**src/rtl/mem_arbiter_if.sv**
```systemverilog
// Bus bundle between the caches, the memory model and mem_arbiter.
// The slave modport is the arbiter's view; master is the cache/memory side.
interface mem_arbiter_if;
  logic        i_req;
  logic [15:0] i_addr;
  logic        d_req;
  logic        d_wr;
  logic [15:0] d_addr;
  logic [15:0] d_wdata;
  logic [15:0] mem_rdata;
  logic        mem_data_valid;
  logic        mem_en;
  logic        mem_wr;
  logic [15:0] mem_addr;
  logic [15:0] mem_wdata;
  logic [15:0] fill_data;
  logic        i_data_valid;
  logic        d_data_valid;
  logic [2:0]  fill_word;
  logic        i_done;
  logic        d_done;
  logic        i_stall;
  logic        d_stall;

  modport slave (
    input  i_req, i_addr, d_req, d_wr, d_addr, d_wdata, mem_rdata, mem_data_valid,
    output mem_en, mem_wr, mem_addr, mem_wdata, fill_data, i_data_valid,
           d_data_valid, fill_word, i_done, d_done, i_stall, d_stall
  );

  modport master (
    output i_req, i_addr, d_req, d_wr, d_addr, d_wdata, mem_rdata, mem_data_valid,
    input  mem_en, mem_wr, mem_addr, mem_wdata, fill_data, i_data_valid,
           d_data_valid, fill_word, i_done, d_done, i_stall, d_stall
  );
endinterface

```
**src/rtl/mem_arbiter.sv**
```systemverilog
// Round-robin arbiter sharing one pipelined memory port between I-cache fills
// and D-cache fills/stores; fills are 8 back-to-back reads of an aligned block.
module mem_arbiter #(
  parameter int MEM_LATENCY     = 4,
  parameter int WORDS_PER_BLOCK = 8
) (
  input  logic          clk,
  input  logic          rst,
  mem_arbiter_if.slave  bus
);

  typedef enum logic [1:0] {IDLE = 2'd0, FILL = 2'd1, WRITE = 2'd2} state_t;
  localparam logic OWN_I = 1'b0;
  localparam logic OWN_D = 1'b1;

  if (WORDS_PER_BLOCK != 8 || MEM_LATENCY < 1) begin : g_param_check
    $error("mem_arbiter: WORDS_PER_BLOCK must be 8 and MEM_LATENCY at least 1");
  end

  state_t      state, state_nxt;
  logic        owner, owner_nxt;
  logic        last_owner, last_owner_nxt;
  logic [11:0] base, base_nxt;
  logic [3:0]  issue_cnt, issue_cnt_nxt;
  logic [2:0]  ret_cnt, ret_cnt_nxt;
  logic        grant_d;
  logic        unused_ok;

  // Miss offset within the block never matters: fills always start at word 0.
  assign unused_ok = &{1'b0, bus.i_addr[3:0]};

  always_ff @(posedge clk or negedge rst) begin
    if (!rst) begin
      state      <= IDLE;
      owner      <= OWN_I;
      last_owner <= OWN_I;
      issue_cnt  <= '0;
      ret_cnt    <= '0;
    end else begin
      state      <= state_nxt;
      owner      <= owner_nxt;
      last_owner <= last_owner_nxt;
      issue_cnt  <= issue_cnt_nxt;
      ret_cnt    <= ret_cnt_nxt;
    end
  end

  always_ff @(posedge clk) begin
    base <= base_nxt;
  end

  always_comb begin
    state_nxt        = state;
    owner_nxt        = owner;
    last_owner_nxt   = last_owner;
    base_nxt         = base;
    issue_cnt_nxt    = issue_cnt;
    ret_cnt_nxt      = ret_cnt;
    grant_d          = 1'b0;
    bus.mem_en       = 1'b0;
    bus.mem_wr       = 1'b0;
    bus.mem_addr     = '0;
    bus.mem_wdata    = '0;
    bus.i_data_valid = 1'b0;
    bus.d_data_valid = 1'b0;
    bus.fill_word    = '0;
    bus.i_done       = 1'b0;
    bus.d_done       = 1'b0;

    case (state)
      IDLE: begin
        // On a tie, D wins unless it was the last one served.
        grant_d = bus.d_req & (~bus.i_req | (last_owner == OWN_I));
        if (bus.i_req || bus.d_req) begin
          owner_nxt      = grant_d;
          last_owner_nxt = grant_d;
          base_nxt       = grant_d ? bus.d_addr[15:4] : bus.i_addr[15:4];
          issue_cnt_nxt  = '0;
          ret_cnt_nxt    = '0;
          state_nxt      = (grant_d && bus.d_wr) ? WRITE : FILL;
        end
      end

      FILL: begin
        if (issue_cnt < 4'(WORDS_PER_BLOCK)) begin
          bus.mem_en    = 1'b1;
          bus.mem_addr  = {base, issue_cnt[2:0], 1'b0};
          issue_cnt_nxt = issue_cnt + 4'd1;
        end
        // Returns come back in issue order, so ret_cnt is the word index.
        if (bus.mem_data_valid) begin
          bus.i_data_valid = (owner == OWN_I);
          bus.d_data_valid = (owner == OWN_D);
          bus.fill_word    = ret_cnt;
          if (ret_cnt == 3'd7) begin
            bus.i_done    = (owner == OWN_I);
            bus.d_done    = (owner == OWN_D);
            issue_cnt_nxt = '0;
            ret_cnt_nxt   = '0;
            state_nxt     = IDLE;
          end else begin
            ret_cnt_nxt = ret_cnt + 3'd1;
          end
        end
      end

      WRITE: begin
        bus.mem_en    = 1'b1;
        bus.mem_wr    = 1'b1;
        bus.mem_addr  = bus.d_addr;
        bus.mem_wdata = bus.d_wdata;
        bus.d_done    = 1'b1;
        state_nxt     = IDLE;
      end

      default: state_nxt = IDLE;
    endcase
  end

  assign bus.fill_data = bus.mem_rdata;
  // Stalls are forced low while reset is held, like every other control output.
  assign bus.i_stall   = rst & bus.i_req & ~bus.i_done;
  assign bus.d_stall   = rst & bus.d_req & ~bus.d_done;

endmodule

```
**src/flat_wrapper.sv**
```systemverilog
// flat-port wrapper written by rule: the top's interface ports become plain ports
module mem_arbiter_flat 
#(
  parameter int MEM_LATENCY     = 4,
  parameter int WORDS_PER_BLOCK = 8
)
  (clk, rst, bus_i_req, bus_i_addr, bus_d_req, bus_d_wr, bus_d_addr, bus_d_wdata, bus_mem_rdata, bus_mem_data_valid, bus_mem_en, bus_mem_wr, bus_mem_addr, bus_mem_wdata, bus_fill_data, bus_i_data_valid, bus_d_data_valid, bus_fill_word, bus_i_done, bus_d_done, bus_i_stall, bus_d_stall);
  mem_arbiter_if bus_i ();
  input  logic clk;
  input  logic rst;
  input wire logic [$bits(bus_i.i_req)-1:0] bus_i_req;
  input wire logic [$bits(bus_i.i_addr)-1:0] bus_i_addr;
  input wire logic [$bits(bus_i.d_req)-1:0] bus_d_req;
  input wire logic [$bits(bus_i.d_wr)-1:0] bus_d_wr;
  input wire logic [$bits(bus_i.d_addr)-1:0] bus_d_addr;
  input wire logic [$bits(bus_i.d_wdata)-1:0] bus_d_wdata;
  input wire logic [$bits(bus_i.mem_rdata)-1:0] bus_mem_rdata;
  input wire logic [$bits(bus_i.mem_data_valid)-1:0] bus_mem_data_valid;
  output wire logic [$bits(bus_i.mem_en)-1:0] bus_mem_en;
  output wire logic [$bits(bus_i.mem_wr)-1:0] bus_mem_wr;
  output wire logic [$bits(bus_i.mem_addr)-1:0] bus_mem_addr;
  output wire logic [$bits(bus_i.mem_wdata)-1:0] bus_mem_wdata;
  output wire logic [$bits(bus_i.fill_data)-1:0] bus_fill_data;
  output wire logic [$bits(bus_i.i_data_valid)-1:0] bus_i_data_valid;
  output wire logic [$bits(bus_i.d_data_valid)-1:0] bus_d_data_valid;
  output wire logic [$bits(bus_i.fill_word)-1:0] bus_fill_word;
  output wire logic [$bits(bus_i.i_done)-1:0] bus_i_done;
  output wire logic [$bits(bus_i.d_done)-1:0] bus_d_done;
  output wire logic [$bits(bus_i.i_stall)-1:0] bus_i_stall;
  output wire logic [$bits(bus_i.d_stall)-1:0] bus_d_stall;
  assign bus_i.i_req = bus_i_req;
  assign bus_i.i_addr = bus_i_addr;
  assign bus_i.d_req = bus_d_req;
  assign bus_i.d_wr = bus_d_wr;
  assign bus_i.d_addr = bus_d_addr;
  assign bus_i.d_wdata = bus_d_wdata;
  assign bus_i.mem_rdata = bus_mem_rdata;
  assign bus_i.mem_data_valid = bus_mem_data_valid;
  assign bus_mem_en = bus_i.mem_en;
  assign bus_mem_wr = bus_i.mem_wr;
  assign bus_mem_addr = bus_i.mem_addr;
  assign bus_mem_wdata = bus_i.mem_wdata;
  assign bus_fill_data = bus_i.fill_data;
  assign bus_i_data_valid = bus_i.i_data_valid;
  assign bus_d_data_valid = bus_i.d_data_valid;
  assign bus_fill_word = bus_i.fill_word;
  assign bus_i_done = bus_i.i_done;
  assign bus_d_done = bus_i.d_done;
  assign bus_i_stall = bus_i.i_stall;
  assign bus_d_stall = bus_i.d_stall;
  mem_arbiter #(.MEM_LATENCY(MEM_LATENCY), .WORDS_PER_BLOCK(WORDS_PER_BLOCK)) u_core (.clk(clk), .rst(rst), .bus(bus_i));
endmodule
```
**config.mk**
```make
export PLATFORM = ihp-sg13g2
export DESIGN_NAME = mem_arbiter_flat
export DESIGN_NICKNAME = d
export VERILOG_FILES = /design/src/rtl/mem_arbiter_if.sv /design/src/rtl/mem_arbiter.sv /design/src/flat_wrapper.sv
export SDC_FILE = /design/constraint.sdc
export NUM_CORES = 1
export LEC_CHECK = 0
export BUFFER_PORTS_ARGS = -buffer_cell sg13g2_buf_1
export CAP_MARGIN = 15
export CORE_ASPECT_RATIO = 2
export CORE_MARGIN = 20
export CORE_UTILIZATION = 33
export DETAILED_ROUTE_END_ITERATION = 12
export PLACE_DENSITY = 0.66
export SKIP_CTS_REPAIR_TIMING = 1
export SLEW_MARGIN = 20
export SYNTH_ARGS = -nofsm -noshare
export SYNTH_HDL_FRONTEND = slang
export SYNTH_SLANG_ARGS = --single-unit
```
**constraint.sdc**
```tcl
create_clock -name clk -period 1.1 [get_ports clk]
set_input_delay 0 -clock clk [delete_from_list [all_inputs] [get_ports clk]]
set_output_delay 0 -clock clk [all_outputs]
set_load 0.05 [all_outputs]
```
# Word-level counts from Yosys, hierarchy flattened
# Index checks and enable logic that the tools add are counted.
[op_classes]
n_addsub = 2
magnitude_cmp = 1
n_eq_ne = 6
muxes = 33
n_bitwise = 10
reduce_logical = 8
[op_table]
columns = ["op", "count"]
rows = [
  ["2-to-1 mux 16 bit", 2],
  ["case mux 16 bit (2 select lines)", 1],
  ["2-to-1 mux 4 bit", 4],
  ["2-to-1 mux 3 bit", 5],
  ["2-to-1 mux 12 bit", 1],
  ["2-to-1 mux 1 bit", 11],
  ["2-to-1 mux 2 bit", 4],
  ["case mux 4 bit (2 select lines)", 1],
  ["case mux 3 bit (2 select lines)", 1],
  ["AND reduction 3 bit", 2],
  ["AND 1 bit", 5],
  ["adder 4 x 1 -> 4 bit (second input constant)", 1],
  ["less-than comparator 4 bit (second input constant)", 1],
  ["!= test 2 x 1 -> 1 bit (second input constant)", 2],
  ["inverter 1 bit", 4],
  ["case mux 1 bit (2 select lines)", 2],
  ["case mux 2 bit (2 select lines)", 1],
  ["AND reduction 2 bit", 2],
  ["adder 3 x 1 -> 3 bit (second input constant)", 1],
  ["== test 3 bit (second input constant)", 1],
  ["== test 2 x 1 -> 1 bit (second input constant)", 1],
  ["== test 2 bit (second input constant)", 1],
  ["zero test 2 bit", 1],
  ["!= test 2 bit (second input constant)", 1],
  ["4 further kinds", 4],
]
[totals]
regBits = 22
in_bits = 70
output_inout_bits = 59
word_cells = 65

# Longest topological paths before layout
# Gate-level depths: netlist (run 1).
[logic_depth]
ltp_word = 7
mapped_depth = 5
mapped_depth_nobuf = 4

# Worst setup path before layout (run 1)
# OpenSTA, ideal clock, no wires.
[synth_path]
kind = "register -> output"
startpoint = "register u_core.ret_cnt[0]"
endpoint = "output port bus_i_stall"
arrival_ns = 1.361
required_time_ns = 1.100
path_slack_ns = -0.261
stages_incl_launch_ff = 4
path_buffers = 0
path_cell_list = "dfrbpq_1 > nand4_1 > nor3_1 > nor2_1"
[synth_between]
elab_chain_len = 6
[synth_lines]
columns = ["item", "line_no", "rtl"]
rows = [
  ["from (decl)", "mem_arbiter.sv:25", "logic [2:0] ret_cnt, ret_cnt_nxt;"],
  ["from (signal assigned)", "mem_arbiter.sv:44", "ret_cnt <= ret_cnt_nxt;"],
  ["== test 3 bit", "mem_arbiter.sv:95", "if (ret_cnt == 3'd7) begin"],
  ["2-to-1 mux 1 bit", "mem_arbiter.sv:95", ""],
  ["2-to-1 mux 1 bit", "mem_arbiter.sv:91", "if (bus.mem_data_valid) begin"],
  ["2-to-1 mux 1 bit", "mem_arbiter.sv:70", "case (state)"],
  ["via bus_i_done", "flat_wrapper.sv:27", "output wire logic [$bits(bus_i.i_done)-1:0] bus_i_done;"],
  ["inverter 1 bit", "mem_arbiter.sv:122", "assign bus.i_stall = rst & bus.i_req & ~bus.i_done;"],
  ["AND 1 bit", "mem_arbiter.sv:122", ""],
  ["to (decl)", "flat_wrapper.sv:29", "output wire logic [$bits(bus_i.i_stall)-1:0] bus_i_stall;"],
]
# The timed path passes the listed nets, and every way through them passes these cells.

# Worst setup path in the final report (run 1)
[layout_path]
startpoint = "register u_core.state[1]"
endpoint = "register u_core.base[7]"
[layout_between]
elab_chain_len = 2
[layout_lines]
columns = ["item", "line_no", "rtl"]
rows = [
  ["from (decl)", "mem_arbiter.sv:20", "state_t state, state_nxt;"],
  ["from (signal assigned)", "mem_arbiter.sv:40", "state <= state_nxt;"],
  ["zero test 2 bit", "mem_arbiter.sv:70", ""],
  ["AND reduction 2 bit (no source line)", "-", ""],
  ["to (signal assigned)", "mem_arbiter.sv:49", "base <= base_nxt;"],
  ["to (decl)", "mem_arbiter.sv:23", "logic [11:0] base, base_nxt;"],
]
# Every way passes these cells.
# A chain may end at the register's enable or synchronous reset.

==> flow_summary.yaml, run 1 <==
worst_setup_path:
  path_max_fanout: 8
  wp_data_required_ps: 1170
  start_kind: "flip-flop"
  worst_path_cell_trace: "buf_1, nor2_2, nor2b_2, buf_8, mux2_1"
  critical-path-max-stage-delay_ps: 230
  crit_arrival_ps: 1100
  ff2ff_path_depth: 5
  crit_path_top_delay_cell: "nor2b_2"
  end_kind: "flip-flop"
  criticalPathCategory: "reg -> reg"
placed_design:
  portBuffers: 92
  dp.cells: 275
  globalplace.congestion: 0.517
  detailedPlacementHpwl_um: 6240
layout:
  multiInputGateArea_um2: 1340
  sequential_cell_area_in_the_final_layout_um2: 1080
  post_route_cells_drive_above_1_share_pct: 24.7
  n_fill_cell: 474
  areaGrowthSynthToFinish_pct: 52.3
  finalNetCount: 362
  post-route-util_pct: 52.3
  antenna-diode-count: 0
  layoutNonFillerInstCount: 292
timing:
  relSlewSlack_pct: 90.6
  period_share_pct: 93.5
  hold-worst-slack_ps: 0.0409
  hold_violations: 0
  layout_min_cycle_time_ps: 1030
  rsz0062_at_grt: "yes"
  timing_max_transition_violations_final: 0
  report.final.setup_viol: 0
  worst_slew_pin_slew_ps: 235
  fanout_violations: 0
  max_freq_mhz: 972
  fin_setup_tns_ps: 0
  finClkSkew_ps: 7.75
power_and_ir_drop:
  power.density_nw_per_um2: 1220
  p_leak_nw: 273
  peakVddDrop_mv: 7.89
detailed_routing:
  first_iter_violations: 107
  routed_wire_length_per_instance_um: 25.5
  finalWirelength_um: 7450
  route.vias.total: 1509
  drc_violation_count_after_routing: 0
  drt-vias-per-instance: 5.17
  drtPass1Iterations: 4
  antenna_violating_nets_post_route: 0
yosys:
  sequential_area_share_after_synthesis_pct: 39.4
  synth_warnings: 1
  syn_inst: 182
  ys_top_cells_by_area: "dfrbpq_1, mux2_1, and2_1"
  syn_avg_cell_area_um2: 15.0
  postSynth.topFlopCell: "dfrbpq_1"
  netlist_area_before_placement_um2: 2740
  synthDistinctLibCells: 25
  ys_ff_latch: 22
  synth_largest_area_cell: "dfrbpq_1"
  post-synth-top-area-fraction_pct: 39.4
hold_path:
  hp-class: "in -> out"
  holdPathStages: 0
run_status:
  run_status: "completed"
floorplan:
  core_area_um2: 7960
  fp.dieArea_um2: 17600
  tapcell.inserted: 0
  die_w_um: 104
  fp-row-count: 33
  start_util_pct: 34.4
  io_pins: 129
  floorplan.die.height_um: 169
clocking:
  cts_tree: "done"
  clk-insertion-delay-late_ps: 200
  cts-htree-levels: 2
  worst_setup_hold_path_clk_slew_ps: 50
  maximum_count_of_clock_buffers_along_a_single_path: 2
  clock_sink_count: 22
  cts.root.buffer_cell: "buf_4"
  cts_buffers: 5
global_routing:
  antenna_violations_before_repair: 0
  first_global_vias: 1496
  grt_first_pass_wirelength_um: 10800
  grt_residual_overflow: 0
  maximum_number_of_pins_on_one_net_before_global_route_repair: 9
  grt_util_all_layers_pct: 5.93
job:
  timing.max_cap.violations: 0
metal layers:
layer / routed length (um) / global-route usage (%) / vias up
Metal5: 0 / 0 / -
Metal2: 5120 / 18.9 / 657
Metal4: 148 / 0.0831 / 0
Metal1: - / - / 820
Metal3: 2170 / 6.40 / 32
state kept, by name, indices dropped and copies added (netlist names):
signal and count:
u_core.owner 1, u_core.issue_cnt 4, u_core.base 12, u_core.ret_cnt 3
u_core.state 2
area by class of cell:
class	instances	share of cell area, %
Inverter	19	2.53
Tie cell	12	2.09
Clock buffer	5	1.74
Timing Repair Buffer	115	35.3
Clock inverter	2	0.261
Multi-Input combinational cell	117	32.1
Sequential cell	22	26.0
worst paths after layout:
path | startpoint | end | slack (ps)
min reg2reg | u_core.base[2] | u_core.base[2] | 320
max | u_core.state[1] | u_core.base[7] | 70
min in group asynchronous | rst | u_core.issue_cnt[1] | 80
max in group asynchronous | rst | u_core.ret_cnt[1] | 720
min | bus_mem_rdata[10] | bus_fill_data[10] | 0.04
max reg2reg | u_core.state[1] | u_core.base[7] | 70
Yosys cell counts, types with 3 or more instances:
library cell and number:
a21o_1 4, a21oi_1 4, a22oi_1 16, and2_1 22, buf_1 16, buf_2 4
buf_8 3, dfrbpq_1 22, inv_1 19, mux2_1 20, mux2_2 4, nand2_1 6
nand2_2 3, nand3_1 3, nor2_1 9, nor2b_1 4, nor3_1 6, o21ai_1 7
stage by stage:
| step | cell area [um^2] | power [mW] | setup slack [ps] |
|---|---|---|---|
| 2_1_floorplan | 2820 | 3.48 | 48.4 |
| 6_report | 4170 | 5.07 | 71.4 |
| 3_3_place_gp | 3940 | 4.51 | 92.3 |
| 5_1_grt | 4170 | 5.32 | -4.18 |
| 4_1_cts | 4020 | 4.92 | -158 |
| 3_5_place_dp | 3940 | 4.55 | 70.7 |
worst max-delay path, delay by kind of cell, from the launching register on:
family                 cells  cell delay, ps
AND/OR/NAND/NOR            2             310
buffers and inverters      2             230
flip-flops                 1             200
multiplexers               1             160
report_power, final:
| group | switching (mW) | internal, mW |
|---|---|---|
| Sequential | 0.189 | 1.60 |
| Clock | 0.181 | 0.173 |
| Combinational | 1.53 | 1.39 |
cells in the final DEF, fill, tap and decap left out, drive strengths merged:
| cell | Yosys | routed |
|---|---|---|
| nor3 | 6 | 6 |
| a21oi | 4 | 4 |
| nor2b | 5 | 5 |
| nor2 | 11 | 11 |
| a22oi | 16 | 16 |
| dlygate4sd3 | 0 | 1 |
| tiehi | 1 | 12 |
| nand4 | 2 | 2 |
| nand2 | 9 | 9 |
| dfrbpq | 22 | 22 |
| and2 | 22 | 22 |
| inv | 19 | 21 |
| mux2 | 24 | 24 |
| or2 | 1 | 1 |
| nand2b | 3 | 3 |
| a21o | 4 | 4 |
| nand3 | 3 | 3 |
| buf | 23 | 119 |
| o21ai | 7 | 7 |
logic make-up after synthesis:
group / count (synthesis) / share of synthesized area (%)
multiplexers: 24 / 16.2
AO/OA/AOI/OAI: 31 / 11.9
AND/OR/NAND/NOR: 62 / 20.4
buffers and inverters: 42 / 11.9
other: 1 / 0.265
flip-flops: 22 / 39.4
Note: power is estimated with default switching activity, not from simulation.
==> run 2: changes to the inputs <==
Settings changed: GPL_TIMING_DRIVEN set to 0.
==> flow_summary.yaml, run 2 (synthesis results as in run 1) <==
placed_design:
  dp.cells: 309
  post_dp_cell_area_um2: 3670
  detailedPlacementHpwl_um: 6970
  portBuffers: 108
  globalplace.congestion: 0.552
worst_setup_path:
  r2r_start: "u_core.state[1]"
  crit_path_top_delay_cell: "dfrbpq_2"
  path_max_fanout: 8
  criticalPathCategory: "reg -> out"
  setup.worst_path.start: "u_core.state[1]"
  critical-path-max-stage-delay_ps: 210
  critPathTopFamily: "buffers and inverters"
  ff2ff_path_depth: 6
  worst_path_cell_trace: "nor2b_2, buf_4, buf_2, buf_4, and2_1, buf_8"
  reg2reg_setup_slack_ps: 60
  start_kind: "flip-flop"
  end_kind: "primary output"
  cp_common_cell: "buf_4"
  reg2reg_to: "u_core.base[11]"
  crit_arrival_ps: 1060
  wp_data_required_ps: 1100
  path_buf_inv: 4
timing:
  fanout_violations: 0
  finClkSkew_ps: 3.66
  relSlewSlack_pct: 90.5
  worst_slew_pin_slew_ps: 237
  max_freq_mhz: 941
  timing_max_transition_violations_final: 0
  period_share_pct: 96.6
  layout_min_cycle_time_ps: 1060
  report.final.setup_viol: 0
  hold_violations: 0
  hold-worst-slack_ps: 43.8
floorplan:
  fp.dieArea_um2: 17600
  io_pins: 129
  core_area_um2: 7960
  floorplan.die.height_um: 169
  fp-row-count: 33
  start_util_pct: 34.4
  die_w_um: 104
  tapcell.inserted: 0
power_and_ir_drop:
  peakVddDrop_mv: 9.19
  p_leak_nw: 257
  power.density_nw_per_um2: 1100
layout:
  sequential_cell_area_in_the_final_layout_um2: 1090
  post-route-util_pct: 54.4
  largest_registers: "u_core.base (12), u_core.issue_cnt (4), u_core.ret_cnt (3)"
  areaGrowthSynthToFinish_pct: 58.2
  layout.cell_area.non_filler_um2: 4330
  n_fill_cell: 489
  max_flop_register: "u_core.base"
  post_route_cells_drive_above_1_share_pct: 24.0
  multiInputGateArea_um2: 1340
  largest_register_ffs: 12
  finalNetCount: 399
  highest_count_cells_in_the_layout_ignoring_fill_and_taps: "buf_1, buf_8, and2_1, inv_1, mux2_1"
  layoutNonFillerInstCount: 329
  antenna-diode-count: 0
  commonest_non_fill_non_tap_cell_in_the_layout: "buf_1"
job:
  timing.max_cap.violations: 0
clocking:
  cts-htree-levels: 2
  cts.root.buffer_cell: "buf_4"
  worst_setup_hold_path_clk_slew_ps: 50
  cts_buffers: 5
  clk-insertion-delay-late_ps: 190
  clock_sink_count: 22
  maximum_count_of_clock_buffers_along_a_single_path: 2
  cts_tree: "done"
detailed_routing:
  route.vias.total: 1614
  antenna_violating_nets_post_route: 0
  routed_wire_length_per_instance_um: 25.7
  drtPass1Iterations: 4
  drt-vias-per-instance: 4.91
  drc_violation_count_after_routing: 0
  finalWirelength_um: 8450
  first_iter_violations: 89
global_routing:
  grt_util_all_layers_pct: 6.15
  first_global_vias: 1481
  global_route.usage.metal4_pct: 0
  grt_residual_overflow: 0
  grt_busiest_layer: "Metal2"
  grt_util_metal2_pct: 19.0
  grt_first_pass_wirelength_um: 11200
  antenna_violations_before_repair: 0
  global_route_metal3_utilization_pct: 7.21
  maximum_number_of_pins_on_one_net_before_global_route_repair: 9
hold_path:
  hp-class: "in -> reg"
  holdPathStages: 3
  hold_path_startpoint: "bus_d_req"
  min_delay_worst_endpoint: "u_core.owner"
run_status:
  run_status: "completed"
-- run 2: worst max-delay path by stage --
stage / cells past startpoint / slack, ps / end
after CTS: 7 / -400 / bus_mem_addr[14]
after detailed placement: 7 / -180 / bus_mem_addr[14]
after global routing: 6 / -30 / bus_mem_wdata[13]
after floorplan: 3 / 50 / bus_i_stall
final: 6 / 40 / bus_mem_wdata[13]
after global placement: 6 / 30 / bus_mem_addr[14]
-- run 2: power by group --
group	total, mW	switching [mW]	internal, mW
Clock	0.357	0.184	0.173
Sequential	1.81	0.201	1.61
Combinational	2.61	1.52	1.10
Total	4.78	1.90	2.88
-- run 2: final cells by class --
| cell class | count | area share, % |
|---|---|---|
| tie cells | 12 | 2.01 |
| repair buffers | 129 | 32.0 |
| clock inverters | 2 | 0.251 |
| multi-input cells | 117 | 30.9 |
| clock buffers | 5 | 1.68 |
| plain buffers | 23 | 5.62 |
| flip-flops and latches | 22 | 25.1 |
| inverters | 19 | 2.43 |
-- run 2: routing by layer --
metal	wire length, um	part of all wire [%]
Metal2	5560	66
Metal3	2720	32
Metal4	167	2.0
Metal5	0	0
-- run 2: metrics by stage --
stage	power, mW	setup TNS [ps]	setup WS [ps]
after floorplan	3.48	0	48.4
final	4.78	0	37.7
after global routing	5.02	-232	-28.2
after global placement	3.98	0	30.5
after CTS	4.39	-7630	-397
after detailed placement	4.03	-1980	-178
-- run 2: tightest hold or removal path: stages --
cell and delay, ps:
buf_1 90, a21oi_1 80, nor2_1 40
==> run 3: changes to the inputs <==
Settings changed: CELL_PAD_IN_SITES_DETAIL_PLACEMENT set to 2, CELL_PAD_IN_SITES_GLOBAL_PLACEMENT set to 2, CORE_UTILIZATION 33 to 23, PLACE_DENSITY 0.66 to 0.8.
==> flow_summary.yaml, run 3 (synthesis results as in run 1) <==
run_status:
  run_status: "completed"
timing:
  max_freq_mhz: 968
  layout_min_cycle_time_ps: 1030
  report.final.setup_viol: 0
  timing_max_transition_violations_final: 0
  hold_violations: 0
  period_share_pct: 93.9
  worst_slew_pin_slew_ps: 244
  finClkSkew_ps: 2.89
  fanout_violations: 0
  fin_setup_tns_ps: 0
  relSlewSlack_pct: 90.3
floorplan:
  fp-row-count: 40
  core_area_um2: 11600
  tapcell.inserted: 0
  start_util_pct: 23.6
  die_w_um: 117
  fp.dieArea_um2: 22800
  floorplan.die.height_um: 194
  io_pins: 129
job:
  timing.max_cap.violations: 0
placed_design:
  globalplace.congestion: 0.567
  dp.cells: 309
  post_dp_cell_area_um2: 3670
  portBuffers: 108
  detailedPlacementHpwl_um: 8070
worst_setup_path:
  crit_arrival_ps: 1030
  wp_data_required_ps: 1100
  critical_path.endpoint: "bus_mem_addr[8]"
  criticalPathCategory: "reg -> out"
  worst_path_cell_trace: "nor2b_2, buf_8, buf_2, buf_4, a22oi_1, inv_1, buf_2"
  path_buf_inv: 5
  cp_common_cell: "buf_2"
  crit_cells: 7
  start_kind: "flip-flop"
  critPathTopFamily: "buffers and inverters"
  r2r_start: "u_core.state[0]"
  critical-path-max-stage-delay_ps: 200
  reg2reg_setup_slack_ps: 80
  end_kind: "primary output"
  setup.worst_path.start: "u_core.state[1]"
  crit_path_top_delay_cell: "dfrbpq_2"
  reg2reg_to: "u_core.base[7]"
  ff2ff_path_depth: 5
  path_max_fanout: 8
power_and_ir_drop:
  p_leak_nw: 476
  pwr-share-clk_pct: 11.2
  peakVddDrop_mv: 10.7
  intPower_mw: 3.02
  switching_share_pct: 39.3
  p_sw_mw: 1.96
  power.share.combinational_pct: 52.3
  seq_power_share_pct: 36.5
  finalPower_mw: 4.98
  power.density_nw_per_um2: 1220
global_routing:
  antenna_violations_before_repair: 0
  first_global_vias: 1756
  grt_residual_overflow: 0
  grt_first_pass_wirelength_um: 13600
  grt_util_all_layers_pct: 5.68
  maximum_number_of_pins_on_one_net_before_global_route_repair: 9
clocking:
  cts-htree-levels: 2
  maximum_count_of_clock_buffers_along_a_single_path: 2
  cts.root.buffer_cell: "buf_8"
  clk-insertion-delay-late_ps: 140
  clock_sink_count: 22
  worst_setup_hold_path_clk_slew_ps: 30
  cts_buffers: 5
  cts_tree: "done"
layout:
  commonest_non_fill_non_tap_cell_in_the_layout: "buf_1"
  antenna-diode-count: 0
  max_flop_register: "u_core.base"
  largest_register_ffs: 12
  highest_count_cells_in_the_layout_ignoring_fill_and_taps: "buf_1, buf_2, and2_1, inv_1, mux2_1"
  areaGrowthSynthToFinish_pct: 48.8
  layoutNonFillerInstCount: 329
  finalNetCount: 399
  post_route_cells_drive_above_1_share_pct: 21.0
  largest_registers: "u_core.base (12), u_core.issue_cnt (4), u_core.ret_cnt (3)"
  layout.cell_area.non_filler_um2: 4070
  n_fill_cell: 877
detailed_routing:
  highest-signal-layer: "Metal4"
  drt-vias-per-instance: 4.84
  antenna_violating_nets_post_route: 0
  drc_violation_count_after_routing: 0
  routed_wire_length_per_instance_um: 28.5
  finalWirelength_um: 9370
  first_iter_violations: 75
  metal4RoutedLength_um: 21
  route.vias.total: 1591
  route.layer.metal2.wl_um: 6050
  routed_length_on_metal3_um: 3300
  drtPass1Iterations: 4
hold_path:
  hp-class: "in -> reg"
  holdPathStages: 3
==> run 3: changes by cell type in the layout (fill, tap and decap cells not counted), moves of 8 or more <==
cell / previous run / this run
buf_1: 97 / 105
buf_2: 19 / 34
buf_4: 15 / 5
buf_8: 25 / 13
==> run 3: cell type report <==
cell class	instances	area (um^2)	area share (%)
repair buffers	129	1090	26.9
multi-input cells	117	1340	32.8
flip-flops and latches	22	1090	26.6
clock buffers	5	118	2.90
clock inverters	2	10.9	0.267
plain buffers	23	238	5.84
tie cells	12	87.1	2.14
inverters	19	103	2.54
==> run 3: through the flow <==
step                hold WS (ps)  worst slack, ps  util, %
floorplan                   97.0             48.4        -
global placement             168            -13.6     31.1
detailed placement           175             -232     31.6
CTS                         23.3             -396     32.7
global route                37.5            -30.3     35.1
finish                      28.8             66.6     35.1
==> run 3: power by group through the flow <==
stage                     sequential, mW  combinational [mW]  clock [mW]
after floorplan                     1.75                1.73           0
after global placement              1.80                2.21           0
after detailed placement            1.82                2.27           0
after CTS                           1.81                2.28       0.572
after global routing                1.86                2.81       0.600
final                               1.82                2.60       0.558
==> run 3: worst min-delay path by stage <==
stage,from,endpoint,slack [ps]
6_report,bus_d_wr,u_core.state[1],30
2_1_floorplan,rst,u_core.issue_cnt[0],100
3_3_place_gp,bus_d_wr,u_core.state[1],170
5_1_grt,bus_d_wr,u_core.state[1],40
3_5_place_dp,bus_d_wr,u_core.state[1],180
4_1_cts,bus_d_wr,u_core.state[1],20
==> run 3: per-layer routing <==
layer / up-vias / global-route usage, %
Metal1: 894 / -
Metal4: 0 / 0
Metal3: 6 / 6.98
Metal2: 691 / 17.3
Metal5: - / 0
==> run 3: worst register-to-register path, stage delays in order, from the launching register on <==
cell	delay, ps
dfrbpq_2	220
nor2_2	90
nor2b_2	150
buf_8	100
buf_2	150
mux2_1	200
